==> config.mk <==
export PLATFORM = ihp-sg13g2
export DESIGN_NAME = instr_issue
export DESIGN_NICKNAME = d
export VERILOG_FILES = /design/src/rtl/instr_issue.sv
export SDC_FILE = /design/constraint.sdc
export NUM_CORES = 1
export LEC_CHECK = 0
export ABC_AREA = 1
export ABC_CLOCK_PERIOD_IN_PS = 1860
export BUFFER_PORTS_ARGS = -buffer_cell sg13g2_buf_2
export CAP_MARGIN = 20
export CORE_ASPECT_RATIO = 1.5
export CORE_MARGIN = 20
export CORE_UTILIZATION = 50
export DETAILED_ROUTE_END_ITERATION = 16
export PLACE_DENSITY = 0.77
export SLEW_MARGIN = 30
export SYNTH_ARGS = -nofsm -noshare
export SYNTH_HDL_FRONTEND = slang
export SYNTH_SLANG_ARGS = --single-unit
export TNS_END_PERCENT = 5
==> constraint.sdc <==
create_clock -name CLK -period 1.86 [get_ports CLK]
set_clock_uncertainty 0.2 [all_clocks]
set_input_delay 0.093 -clock CLK [delete_from_list [all_inputs] [get_ports CLK]]
set_output_delay 0.093 -clock CLK [all_outputs]
set_load 0.005 [all_outputs]
==> src/rtl/instr_issue.sv <==
// Instruction decode/issue stage with its own 8x16 register file and one-cycle writeback.
// Optional build macro ISSUE_FWD_EN: forward ALUResult on RAW hazards instead of stalling.
module instr_issue #(
  parameter logic [4:0] NOP_CODE = 5'b11111
) (
  input  logic        CLK,
  input  logic        RST_N,
  input  logic [15:0] ins,
  input  logic        ins_valid,
  output logic        ins_ready,
  output logic [4:0]  ALUControl,
  output logic [15:0] SrcA,
  output logic [15:0] SrcB,
  output logic        issue,
  input  logic [15:0] ALUResult,
  output logic        wb_strobe,
  input  logic [2:0]  dbg_addr,
  output logic [15:0] dbg_data
);

  localparam logic [4:0] OP_INS    = 5'b00000;
  localparam logic [4:0] OP_DES    = 5'b00001;
  localparam logic [4:0] OP_CMP    = 5'b00100;
  localparam logic [4:0] OP_JUMP   = 5'b00101;
  localparam logic [4:0] OP_MOV    = 5'b00110;
  localparam logic [4:0] OP_AND    = 5'b01000;
  localparam logic [4:0] OP_SRA    = 5'b01110;
  localparam logic [4:0] OP_ADD    = 5'b10000;
  localparam logic [4:0] OP_SUBC   = 5'b10011;
  localparam logic [4:0] OP_ADD_I  = 5'b10100;
  localparam logic [4:0] OP_SUB_I  = 5'b10101;
  localparam logic [4:0] OP_ADD_II = 5'b10110;
  localparam logic [4:0] OP_SUB_II = 5'b10111;

  logic [4:0]  opc;
  logic [2:0]  rd;
  logic [2:0]  rs;
  logic [7:0]  imm8;

  logic [4:0]  dec_op;
  logic [15:0] dec_a;
  logic [15:0] dec_b;
  logic        dec_wb;
  logic        use_rd;
  logic        use_rs;
  logic        hit_rd;
  logic        hit_rs;
  logic [15:0] rd_val;
  logic [15:0] rs_val;
  logic        accept;

  logic        issue_q,    issue_d;
  logic [4:0]  alu_ctrl_q, alu_ctrl_d;
  logic [15:0] src_a_q,    src_a_d;
  logic [15:0] src_b_q,    src_b_d;
  logic        wb_en_q,    wb_en_d;
  logic [2:0]  wb_addr_q,  wb_addr_d;
  logic [15:0] regs_q [8];
  logic [15:0] regs_d [8];

  assign opc  = ins[15:11];
  assign rd   = ins[10:8];
  assign rs   = ins[7:5];
  assign imm8 = ins[7:0];

  assign wb_strobe = issue_q & wb_en_q;
  assign hit_rd    = wb_strobe && (wb_addr_q == rd);
  assign hit_rs    = wb_strobe && (wb_addr_q == rs);

`ifdef ISSUE_FWD_EN
  // The issuing ALU result is the value R[wb_addr] will hold after this edge.
  assign rd_val    = (use_rd && hit_rd) ? ALUResult : regs_q[rd];
  assign rs_val    = (use_rs && hit_rs) ? ALUResult : regs_q[rs];
  assign ins_ready = RST_N;
`else
  assign rd_val    = regs_q[rd];
  assign rs_val    = regs_q[rs];
  assign ins_ready = RST_N & ~((use_rd & hit_rd) | (use_rs & hit_rs));
`endif

  assign accept = ins_valid & ins_ready;

  always_comb begin
    dec_op = NOP_CODE;
    dec_a  = '0;
    dec_b  = '0;
    dec_wb = 1'b0;
    use_rd = 1'b0;
    use_rs = 1'b0;
    case (opc) inside
      OP_INS, OP_DES: begin
        dec_op = opc;
        use_rd = 1'b1;
        dec_a  = rd_val;
        dec_wb = 1'b1;
      end
      [OP_AND:OP_SRA], [OP_ADD:OP_SUBC]: begin
        dec_op = opc;
        use_rd = 1'b1;
        use_rs = 1'b1;
        dec_a  = rd_val;
        dec_b  = rs_val;
        dec_wb = 1'b1;
      end
      OP_CMP: begin
        dec_op = opc;
        use_rd = 1'b1;
        use_rs = 1'b1;
        dec_a  = rd_val;
        dec_b  = rs_val;
      end
      OP_ADD_I, OP_SUB_I: begin
        dec_op = opc;
        use_rd = 1'b1;
        dec_a  = rd_val;
        dec_b  = {8'h00, imm8};
        dec_wb = 1'b1;
      end
      OP_ADD_II, OP_SUB_II, OP_JUMP: begin
        dec_op = opc;
        dec_a  = {12'h000, ins[7:4]};
        dec_b  = {12'h000, ins[3:0]};
      end
      OP_MOV: begin
        dec_op = opc;
        dec_b  = {8'h00, imm8};
        dec_wb = 1'b1;
      end
      default: begin
        dec_op = NOP_CODE;
      end
    endcase
  end

  always_comb begin
    issue_d    = accept;
    alu_ctrl_d = accept ? dec_op : NOP_CODE;
    src_a_d    = accept ? dec_a : 16'h0000;
    src_b_d    = accept ? dec_b : 16'h0000;
    wb_en_d    = accept & dec_wb;
    wb_addr_d  = accept ? rd : 3'd0;
    for (int i = 0; i < 8; i++) regs_d[i] = regs_q[i];
    if (wb_strobe) regs_d[wb_addr_q] = ALUResult;
  end

  always_ff @(posedge CLK or negedge RST_N) begin
    if (!RST_N) begin
      issue_q    <= 1'b0;
      alu_ctrl_q <= NOP_CODE;
      src_a_q    <= '0;
      src_b_q    <= '0;
      wb_en_q    <= 1'b0;
      wb_addr_q  <= '0;
      for (int i = 0; i < 8; i++) regs_q[i] <= '0;
    end else begin
      issue_q    <= issue_d;
      alu_ctrl_q <= alu_ctrl_d;
      src_a_q    <= src_a_d;
      src_b_q    <= src_b_d;
      wb_en_q    <= wb_en_d;
      wb_addr_q  <= wb_addr_d;
      for (int i = 0; i < 8; i++) regs_q[i] <= regs_d[i];
    end
  end

  assign issue      = issue_q;
  assign ALUControl = alu_ctrl_q;
  assign SrcA       = src_a_q;
  assign SrcB       = src_b_q;
  assign dbg_data   = regs_q[dbg_addr];

endmodule

# Word-level counts from Yosys, hierarchy flattened
# Index checks and enable logic that the tools add are counted.
# W data, S select, Z words.
[totals]
ff_bits = 170
word_cells = 101
out_inout_bits = 56
[op_classes]
n_reduce_logical = 10
n_bitwise = 12
magnitude_cmp = 9
mux = 46
n_eq_ne = 10
[ops]
columns = ["operator", "n"]
rows = [
  ["$mux W16", 17],
  ["$bmux W16 S3", 3],
  ["$bwmux W128", 1],
  ["$demux W16 S3", 1],
  ["$mux W5", 7],
  ["$eq A5 B5 Y1 const B", 4],
  ["$ge A4 B4 Y1 const B", 4],
  ["$mux W8", 2],
  ["$not A3 Y4", 4],
  ["$eq A5 B3 Y1 const B", 3],
  ["$mux W1", 13],
  ["$and A1 B1 Y1", 6],
  ["$eq A3 B3 Y1", 2],
  ["$reduce_or A2 Y1", 3],
  ["$eq A5 B1 Y1 const B", 1],
  ["$ge A5 B4 Y1 const B", 1],
  ["$ge A5 B5 Y1 const B", 1],
  ["$le A5 B4 Y1 const B", 1],
  ["$le A5 B5 Y1 const B", 1],
  ["$logic_and A1 B1 Y1", 5],
  ["$logic_not A5 Y1", 1],
  ["$lt A4 B1 Y1 const B", 1],
  ["$mux W4", 1],
  ["$mux W3", 1],
  ["other kinds (3)", 3],
]

# Logic depth before layout (Yosys ltp)
# Gate-level depths: netlist of the first run.
[depth]
ltp_word = 12
mapped_depth = 13
mapped_depth_nobuf = 11

# Worst setup path before layout of the first run
# Ideal clock, no wire load.
[synth_timing]
kind = "input-to-reg"
startpoint = "input port ins[15]"
endpoint = "register src_a_q[14] (netlist: SrcA[14])"
t_arrival_ns = 0.926
setup_time_ns = 0.120
stages = 13
t_required_ns = 1.540
path_slack_ns = 0.614
cell_sequence = "buf_2 nor2_1 nand2_1 nand2_2 nor2b_2 nand2_2 nand2_2 nand2_1 nand2_2 nand3_1 buf_4 buf_8 nor2b_1"
[synth_between]
elab_chain_cells = 12
word_cells_on_any_way = 32
classes_between = "order compare (4); eq/ne (4); mux (12); bitwise (6); reduce/logical (6)"
[synth_lines]
columns = ["item", "line_no", "rtl"]
rows = [
  ["start: declaration", "8", "input logic [15:0] ins,"],
  ["parallel branches: the longest is 11 deep, another holds $ge A5 B4 Y1", "--", ""],
  ["$mux W16 (*)", "138", "src_a_d = accept ? dec_a : 16'h0000;"],
  ["net src_a_d[14]", "54", "logic [15:0] src_a_q, src_a_d;"],
  ["end signal: assignment", "158", "src_a_q <= src_a_d;"],
  ["end: declaration", "54", ""],
]
# Mark *: on every way through the listed nets, which the timed path passes.
# A chain may end at the register's enable or synchronous reset.

# Worst setup path after layout of the first run
[layout_timing]
startpoint = "input port ins[12]"
endpoint = "register alu_ctrl_q[3] (netlist: ALUControl[3])"
[layout_between]
elab_chain_cells = 12
word_cells_on_any_way = 39
classes_between = "order compare (4); eq/ne (8); mux (14); bitwise (6); reduce/logical (7)"
[layout_lines]
columns = ["item", "line_no", "rtl"]
rows = [
  ["parallel branches: the longest is 11 deep, another holds $ge A5 B4 Y1", "--", ""],
  ["$mux W5 (*)", "137", "alu_ctrl_d = accept ? dec_op : NOP_CODE;"],
  ["end signal: assignment", "157", "alu_ctrl_q <= alu_ctrl_d;"],
  ["end: declaration", "53", "logic [4:0] alu_ctrl_q, alu_ctrl_d;"],
]
# Mark *: on every way between the ends.

==> results of run 1 <==
-- cell families (layout without fill, tap and decap cells) --
| logic type | count (synthesis) | after routing | synth area share |
|---|---|---|---|
| and+or+nand+nor | 352 | 352 | 0.1627 |
| DFF | 170 | 170 | 0.4606 |
| xor gates and xnor gates | 6 | 6 | 0.004817 |
| buffers and inverters | 228 | 497 | 0.08580 |
| AOI/OAI and AO/OA | 554 | 554 | 0.2831 |
| muxes | 3 | 3 | 0.003010 |
-- through the flow --
step                      utilization  power [mW]  setup slack [ns]  cells
after floorplan                     -       5.812            0.6136   1313
after global routing           0.6167       10.37           0.06079   1582
after CTS                      0.6165       10.07           0.04129   1581
after global placement         0.5550       6.194            0.2603   1485
after detailed placement       0.5550       6.226            0.1593   1485
final                          0.6167       10.09            0.1162   1582
-- worst max-delay path, delay by kind of cell --
| kind | cells | cell delay, ns |
|---|---|---|
| and+or+nand+nor | 2 | 0.31 |
| buffers and inverters | 4 | 1.30 |
| AOI/OAI and AO/OA | 1 | 0.09 |
-- repair_timing --
item / 4_1_cts / 5_1_grt
hold endpoints to repair: 171 / 0
hold buffers: 37 / 0
setup endpoints to repair: 0 / 1
setup buffers: 0 / 1
-- routing by layer --
metal / up-vias / wire (um) / share of wire / track usage
Metal1: 5092 / - / - / -
Metal2: 4997 / 21570 / 0.47 / 0.2968
Metal3: 681 / 19390 / 0.42 / 0.1664
Metal4: 10 / 4906 / 0.11 / 0.008803
Metal5: - / 82 / 0.0018 / 0
-- cell usage in the layout (no fill, tap or decap), types with 2 or more instances in the layout --
cell and instances:
mux2_1 3, dlygate4sd3_1 37, nor2_1 23, nand2_1 209, nand3_1 50, buf_16 16, nand2b_1 10, xor2_1 6
a21oi_1 196, nor2b_1 9, nor2b_2 38, nor2_2 2, a22oi_1 32, buf_8 36, o21ai_1 316, a21o_1 10
inv_1 129, buf_2 112, nor3_1 3, inv_2 2, buf_4 6, nand2_2 4, buf_1 159, dfrbpq_1 170
-- power by group through the flow --
| stage | registers (mW) | logic, mW | clock network [mW] |
|---|---|---|---|
| floorplan | 5.14 | 0.670 | 0 |
| global placement | 5.21 | 0.989 | 0 |
| detailed placement | 5.21 | 1.02 | 0 |
| CTS | 5.18 | 1.08 | 3.81 |
| global route | 5.20 | 1.21 | 3.96 |
| finish | 5.18 | 1.10 | 3.81 |
-- synth_stat cells, drive strengths merged --
library cell / number
dfrbpq: 170
nand2b: 10
a22oi: 32
mux2: 3
a21o: 10
nor4: 1
and3: 1
a21oi: 196
nor2: 25
and2: 1
xor2: 6
nor2b: 47
inv: 121
nor3: 3
nand3: 50
nand2: 213
nand3b: 1
o21ai: 316
buf: 107
-- worst max path at each step --
stage / from / endpoint / slack (ns) / cells past startpoint
floorplan: ins[15] / SrcA[14] / 0.61 / 13
global placement: ins[12] / ALUControl[0] / 0.26 / 13
detailed placement: ins[12] / SrcA[1] / 0.16 / 13
CTS: ins[13] / ALUControl[3] / 0.04 / 11
global route: ins[14] / ins_ready / 0.06 / 13
finish: ins[12] / ALUControl[3] / 0.12 / 7
-- flip-flops by register name, summed over array words and instances, names as in the netlist --
| name | cells |
|---|---|
| wb_en_q | 1 |
| regs_q | 128 |
| issue | 1 |
| SrcA | 16 |
| wb_addr_q | 3 |
| ALUControl | 5 |
| SrcB | 16 |
-- layout make-up --
class                   count  area (sq um)
clock inverters            10         54.43
multi-input cells         915          8203
clock buffers              49          1504
repair buffers            317          2932
flip-flops and latches    170          8328
fillers                  1786         13480
inverters                 121         662.3
==> metrics.log, run 1 <==
[metrics] status: complete, but fails checks
[metrics] violations in the final reports: max-fanout violations
[metrics] global-route wire length before repair: approximately 70000 um
[metrics] Top cell by count, worst path: dlygate4sd3_1
[metrics] arrival time at the worst endpoint: between 1.5 and 2 ns
[metrics] RSZ-0062 raised after global routing: false
[metrics] number of global-route vias before repair: between 9000 and 10000
[metrics] Yosys warning total: 1
[metrics] total half-perimeter wirelength after legalization and detailed placement: 34250 um
[metrics] drc violations: 0
[metrics] area share of the leading cell type in the synthesized netlist: 0.4606
[metrics] max capacitance violation total: 0
[metrics] clock buffer depth: 3
[metrics] summed negative setup slack over all endpoints: 0 ns
[metrics] Resized Gates After CTS: 0
[metrics] detailed-route wire length per cell: roughly 29 um
[metrics] part of the total power dissipated in the clock network: 0.378
[metrics] number of tap instances: 0
[metrics] Die H: ~270 um
[metrics] Distinct cells, synth: 26
[metrics] launch point of the worst reg-to-reg path: issue
[metrics] number of synthesized register bits: 170
[metrics] cell leakage power: roughly 1000 nW
[metrics] post-detailed-route count of antenna-violating nets: 0
[metrics] Routed WL: between 40000 and 50000 um
[metrics] layout overhead on the synthesized area: 19.92%
[metrics] sequential element share of the synthesized area: 0.4606
[metrics] total clock buffers created by CTS: between 40 and 50
[metrics] share of power burned in registers: 0.513
[metrics] Worst R2R Path Depth: 5
[metrics] leftover overflow at the end of global routing: 0
[metrics] worst hold margin: 0.05816 ns
[metrics] TritonCTS clock tree: built
[metrics] horizontal extent of the die: ~200 um
[metrics] chain of cells forming the critical path: dlygate4sd3_1 > buf_2 > nor4_2 > dlygate4sd3_1 > a21o_1 > dlygate4sd3_1 > nor2b_2
[metrics] biggest area consumer among synthesized cells: dfrbpq_1
[metrics] effective utilization at floorplan: 0.5142
[metrics] final clock period utilization by the worst path: 0.9375
[metrics] Internal Pwr Total: 8.017 mW
[metrics] Std-Cell Rows: 60
[metrics] Worst Tran Pin Value: approximately 0.47 ns
[metrics] initial antenna violation count: 0
[metrics] launch point of the worst hold path: ins[7]
[metrics] power share of the combinational group: 0.109
[metrics] critical path start-end classification: primary input to flop
[metrics] Max Transition Viols Final: 0
[metrics] PortBufs: 93
[metrics] Relative slew margins: 0.8126
[metrics] Synth area leaders: dfrbpq_1 46%, o21ai_1 16%, a21oi_1 9.8%, nand2_1 8.4%, inv_1 3.6%
[metrics] number of inserted diodes: 0
[metrics] Global Route Usage Sum: 0.1137
[metrics] root buffer selected by CTS: buf_8
[metrics] delay contributed by the slowest stage of the critical path: approximately 0.46 ns
[metrics] number of DRC violations after detailed-routing iteration 0: between 800 and 900
[metrics] number of detailed-routing iterations run before antenna repair: 5
[metrics] area of the mapped netlist: roughly 0.018 sq mm
[metrics] Layout Nets: about 1600
[metrics] setup violators final: 0
[metrics] critical path peak fanout: 7
[metrics] sort of element at the start of the critical path: primary input
[metrics] minimum clock period: 1.744 ns
[metrics] top achievable clock speed: 573.4 MHz
[metrics] crit path max-delay cell type: dlygate4sd3_1
[metrics] class of the most critical hold timing path: primary input to flop
[metrics] switching portion of total power: 0.2052
[metrics] core area: ~0.035 sq mm
[metrics] data required time of the worst path: ~1.9 ns
[metrics] number of max-fanout violations in the final report: 1
[metrics] via count: around 11000
[metrics] synthesized instance count: roughly 1300
[metrics] Reg-to-Reg End: regs_q[93]
[metrics] worst supply voltage drop on vdd: roughly 5000 uV
[metrics] Skew-Pair Late Insertion Delay: approximately 0.38 ns
[metrics] count of boundary I/O pins: 94
[metrics] setup slack of the most critical reg-to-reg path: 0.27 ns
[metrics] vias per inst: 6.814
[metrics] syn_nets: 1351
[metrics] cell area after layout: 0.02168 sq mm
[metrics] area post-placement: 0.01951 sq mm
[metrics] ratio of cells with drive above 1 in the final layout: 0.1372
[metrics] Hold Crit Depth: 5
[metrics] Final Hold Vio Count: 0
[metrics] Die Footprint: 0.05329 sq mm
[metrics] kind of end point of the critical path: flop
[metrics] clock sink count: 170
[metrics] mean instance size in the synthesized netlist: ~14 sq um
[metrics] end point of the most critical hold path: SrcB[15]
[metrics] Worst-path clk slew: around 0.030 ns
[metrics] net switching component of the power: between 2 and 2.5 mW
[metrics] pin count of the biggest net entering global routing: 17
[metrics] CTS H-Tree Depth: 5
[metrics] power density cells: between 400 and 500 mW/mm^2
[metrics] routability cong.: 0.5701
Note: power is estimated with default switching activity, not from simulation.
==> inputs of run 2 (changes only) <==
- ABC_AREA: 1 -> unset
- PLACE_DENSITY: 0.77 -> 0.78
==> metrics.log, run 2 <==
[metrics] status: complete, but fails checks
[metrics] violations in the final reports: max-fanout violations
[metrics] crit path max-delay cell type: dlygate4sd3_1
[metrics] main combinational cell family by area after synthesis: multiplexers
[metrics] number of max-fanout violations in the final report: 1 (unchanged)
[metrics] setup violators final: 0 (unchanged)
[metrics] clock buffer depth: 3 (unchanged)
[metrics] most common cell in the synthesized netlist: mux2_1
[metrics] drc violations: 0 (unchanged)
[metrics] critical path start-end classification: primary input to flop
[metrics] leftover overflow at the end of global routing: 0 (unchanged)
[metrics] Global Route Usage Sum: 0.09895 (-0.01478)
[metrics] area post-placement: 0.01820 sq mm (-6.7%)
[metrics] Metal4 routed wirelength: 1586 um (-68%)
[metrics] core area: 0.03383 sq mm (-3.8%)
[metrics] Max Transition Viols Final: 0 (unchanged)
[metrics] area share of the leading cell type in the synthesized netlist: 0.4810 (+0.02040)
[metrics] CTS H-Tree Depth: 5 (unchanged)
[metrics] worst hold margin: 0.08880 ns (+0.03063 ns)
[metrics] Die Footprint: 0.05142 sq mm (-3.5%)
[metrics] ratio of cells with drive above 1 in the final layout: 0.1902 (+0.05300)
[metrics] PortBufs: 93 (unchanged)
[metrics] number of global-route vias before repair: 7010 (-29%)
[metrics] root buffer selected by CTS: buf_8
[metrics] most instantiated flip-flop cell in the synthesis netlist: dfrbpq_1
[metrics] Worst-path clk slew: 0.03 ns (about the same)
[metrics] Yosys warning total: 1 (unchanged)
[metrics] number of tap instances: 0 (unchanged)
[metrics] top cell types by occurrence after synthesis: 180 x mux2_1, 170 x dfrbpq_1, 87 x mux4_1
[metrics] cell leakage power: 1008 nW (-0.25%)
[metrics] effective utilization at floorplan: 0.5119 (-0.002388)
[metrics] sequential element share of the synthesized area: 0.4810 (+0.02040)
[metrics] RSZ-0062 raised after global routing: true
[metrics] power density cells: 491.9 mW/mm^2 (+5.7%)
[metrics] chain of cells forming the critical path: buf_2 > buf_1 > buf_1 > mux2_1 > mux4_1 > a22oi_1 > dlygate4sd3_1 > nor2_1 > dlygate4sd3_1
[metrics] setup slack of the most critical reg-to-reg path: 0.07 ns (-0.20 ns)
[metrics] global-route wire length before repair: 57300 um (-18%)
[metrics] pin count of the biggest net entering global routing: 17 (unchanged)
[metrics] minimum clock period: 1.837 ns (+0.09276 ns)
[metrics] pre-CTS worst setup slack: 0.2369 ns (+0.07763 ns)
[metrics] area of the mapped netlist: 0.01731 sq mm (-4.2%)
[metrics] commonest non-fill, non-tap cell in the layout: mux2_1
[metrics] routability cong.: 0.5009 (-12%)
[metrics] layout overhead on the synthesized area: 18.38%
[metrics] area share of xor/xnor cells in the synthesized design: 0.005868 (+0.001052)
[metrics] sort of element at the start of the critical path: primary input
[metrics] Std-Cell Rows: 59 (-1.7%)
[metrics] Metal2 Wirelength: 21010 um (-2.6%)
[metrics] synthesized instance count: 693 (-47%)
[metrics] highest-count cells in the layout ignoring fill and taps: 180 x mux2_1, 170 x dfrbpq_1, 102 x buf_2, 89 x buf_1, 87 x mux4_1
[metrics] biggest area consumer among synthesized cells: dfrbpq_1
[metrics] total clock buffers created by CTS: 49 (unchanged)
[metrics] arrival time at the worst endpoint: 1.89 ns (+0.10 ns)
[metrics] Most flops, register: regs_q
[metrics] total half-perimeter wirelength after legalization and detailed placement: 27690 um (-19%)
[metrics] class of the most critical hold timing path: primary input to flop
[metrics] post-synthesis share of cell area spent on and, or, nand and nor gates: 0.05135 (-0.1113)
[metrics] Worst Tran Pin Value: 0.5451 ns (+0.07506 ns)
[metrics] minimum setup slack in the final design: 0.02341 ns (-0.09276 ns)
[metrics] vias per inst: 7.586 (+11%)
[metrics] Skew-Pair Late Insertion Delay: 0.37 ns (about the same)
[metrics] detailed-route wire length per cell: 41.84 um (+44%)
[metrics] complex-gate fraction of the synthesized area: 0.02900 (-0.2541)
[metrics] initial antenna violation count: 0 (unchanged)
[metrics] TritonCTS clock tree: built
[metrics] horizontal extent of the die: 191.9 um (-1.7%)
[metrics] summed negative setup slack over all endpoints: 0 ns (unchanged)
[metrics] Die H: 267.9 um (-1.8%)
[metrics] data required time of the worst path: 1.91 ns (about the same)
[metrics] final clock period utilization by the worst path: 0.9874 (+0.04987)
[metrics] number of detailed-routing iterations run before antenna repair: 5 (unchanged)
[metrics] cell area after layout: 0.02050 sq mm (-5.5%)
[metrics] number of inserted diodes: 0 (unchanged)
[metrics] Metal3 WL: 15680 um (-19%)
[metrics] Relative slew margins: 0.7826 (-0.02993)
[metrics] Final Hold Vio Count: 0 (unchanged)
[metrics] kind of end point of the critical path: flop
[metrics] syn_nets: 731 (-46%)
[metrics] mean instance size in the synthesized netlist: 24.99 sq um (+81%)
[metrics] post-detailed-route count of antenna-violating nets: 0 (unchanged)
[metrics] count of boundary I/O pins: 94 (unchanged)
[metrics] Distinct cells, synth: 29 (+12%)
[metrics] Routed WL: 38290 um (-17%)
[metrics] highest routing layer actually used: Metal5
[metrics] max capacitance violation total: 0 (unchanged)
[metrics] placed insts: 810 (-45%)
[metrics] top achievable clock speed: 544.5 MHz (-5.1%)
[metrics] critical path peak fanout: 6 (-1)
[metrics] number of DRC violations after detailed-routing iteration 0: 518 (-39%)
[metrics] clock sink count: 170 (unchanged)
[metrics] via count: 6941 (-36%)
[metrics] number of synthesized register bits: 170 (unchanged)
[metrics] post-synthesis mux area share: 0.3801 (+0.3771)
[metrics] worst supply voltage drop on vdd: 9791 uV (+90%)
[metrics] delay contributed by the slowest stage of the critical path: 0.39 ns (-0.07 ns)
[metrics] filler-free cell count of the finished design: 915 (-42%)
[metrics] number of flip-flops under the largest register name: 128 (unchanged)
[metrics] Synth area leaders: dfrbpq_1 48%, mux4_1 19%, mux2_1 19%, nand2_1 1.6%, buf_2 1.5%
[metrics] Layout Nets: 945 (-41%)
[run 2: final timing paths]
path                                    from            end  depth (start not counted)
worst max-delay path                  ins[8]        SrcA[0]                          9
worst min-delay path                 ins[13]  ALUControl[2]                          3
worst max register to register  wb_addr_q[0]        SrcB[0]                          7
worst min register to register    regs_q[67]     regs_q[67]                          1
max in group asynchronous              RST_N     regs_q[31]                          6
min in group asynchronous              RST_N     regs_q[51]                          3
[run 2: final cells by class]
cell class | count | area, sq um
Clock buffer | 49 | 1504
Timing Repair Buffer | 242 | 2435
Inverter | 17 | 94.35
Fill cell | 1523 | 13330
Sequential cell | 170 | 8328
Clock inverter | 10 | 54.43
Multi-Input combinational cell | 427 | 8081
[run 2: worst max-delay path: cells and delay by family]
kind,cells,cell delay (ns)
AOI/OAI and AO/OA,1,0.08
buffers and inverters,5,1.28
and+or+nand+nor,1,0.03
muxes,2,0.40
[run 2: layer usage]
layer,vias to the layer above,GRT usage
Metal5,-,0
Metal4,2,0.002903
Metal3,248,0.1400
Metal2,3448,0.2663
Metal1,3243,-
[run 2: report_power, final]
| group | switching [mW] | internal [mW] | total [mW] |
|---|---|---|---|
| clock | 1.23 | 2.57 | 3.79 |
| combinational | 0.365 | 0.550 | 0.916 |
| sequential | 0.147 | 5.22 | 5.37 |
[run 2: cells by family after synthesis]
| group | count (synthesis) |
|---|---|
| multiplexers | 267 |
| buffers and inverters | 96 |
| XOR/XNOR | 7 |
| flip-flops | 170 |
| AND/OR/NAND/NOR | 108 |
| AO/OA/AOI/OAI | 45 |
[run 2: stage by stage]
stage,power [mW],utilization
floorplan,5.980,-
global placement,6.217,0.5380
detailed placement,6.253,0.5380
CTS,10.06,0.6049
global route,10.31,0.6059
finish,10.08,0.6059
[run 2: repair_timing]
| action | CTS | global route |
|---|---|---|
| setup endpoints to repair | 0 | 5 |
| resized for setup | 0 | 4 |
| endpoints found under the hold margin | 168 | 0 |
| hold buffers | 43 | 0 |
| setup buffers | 0 | 3 |
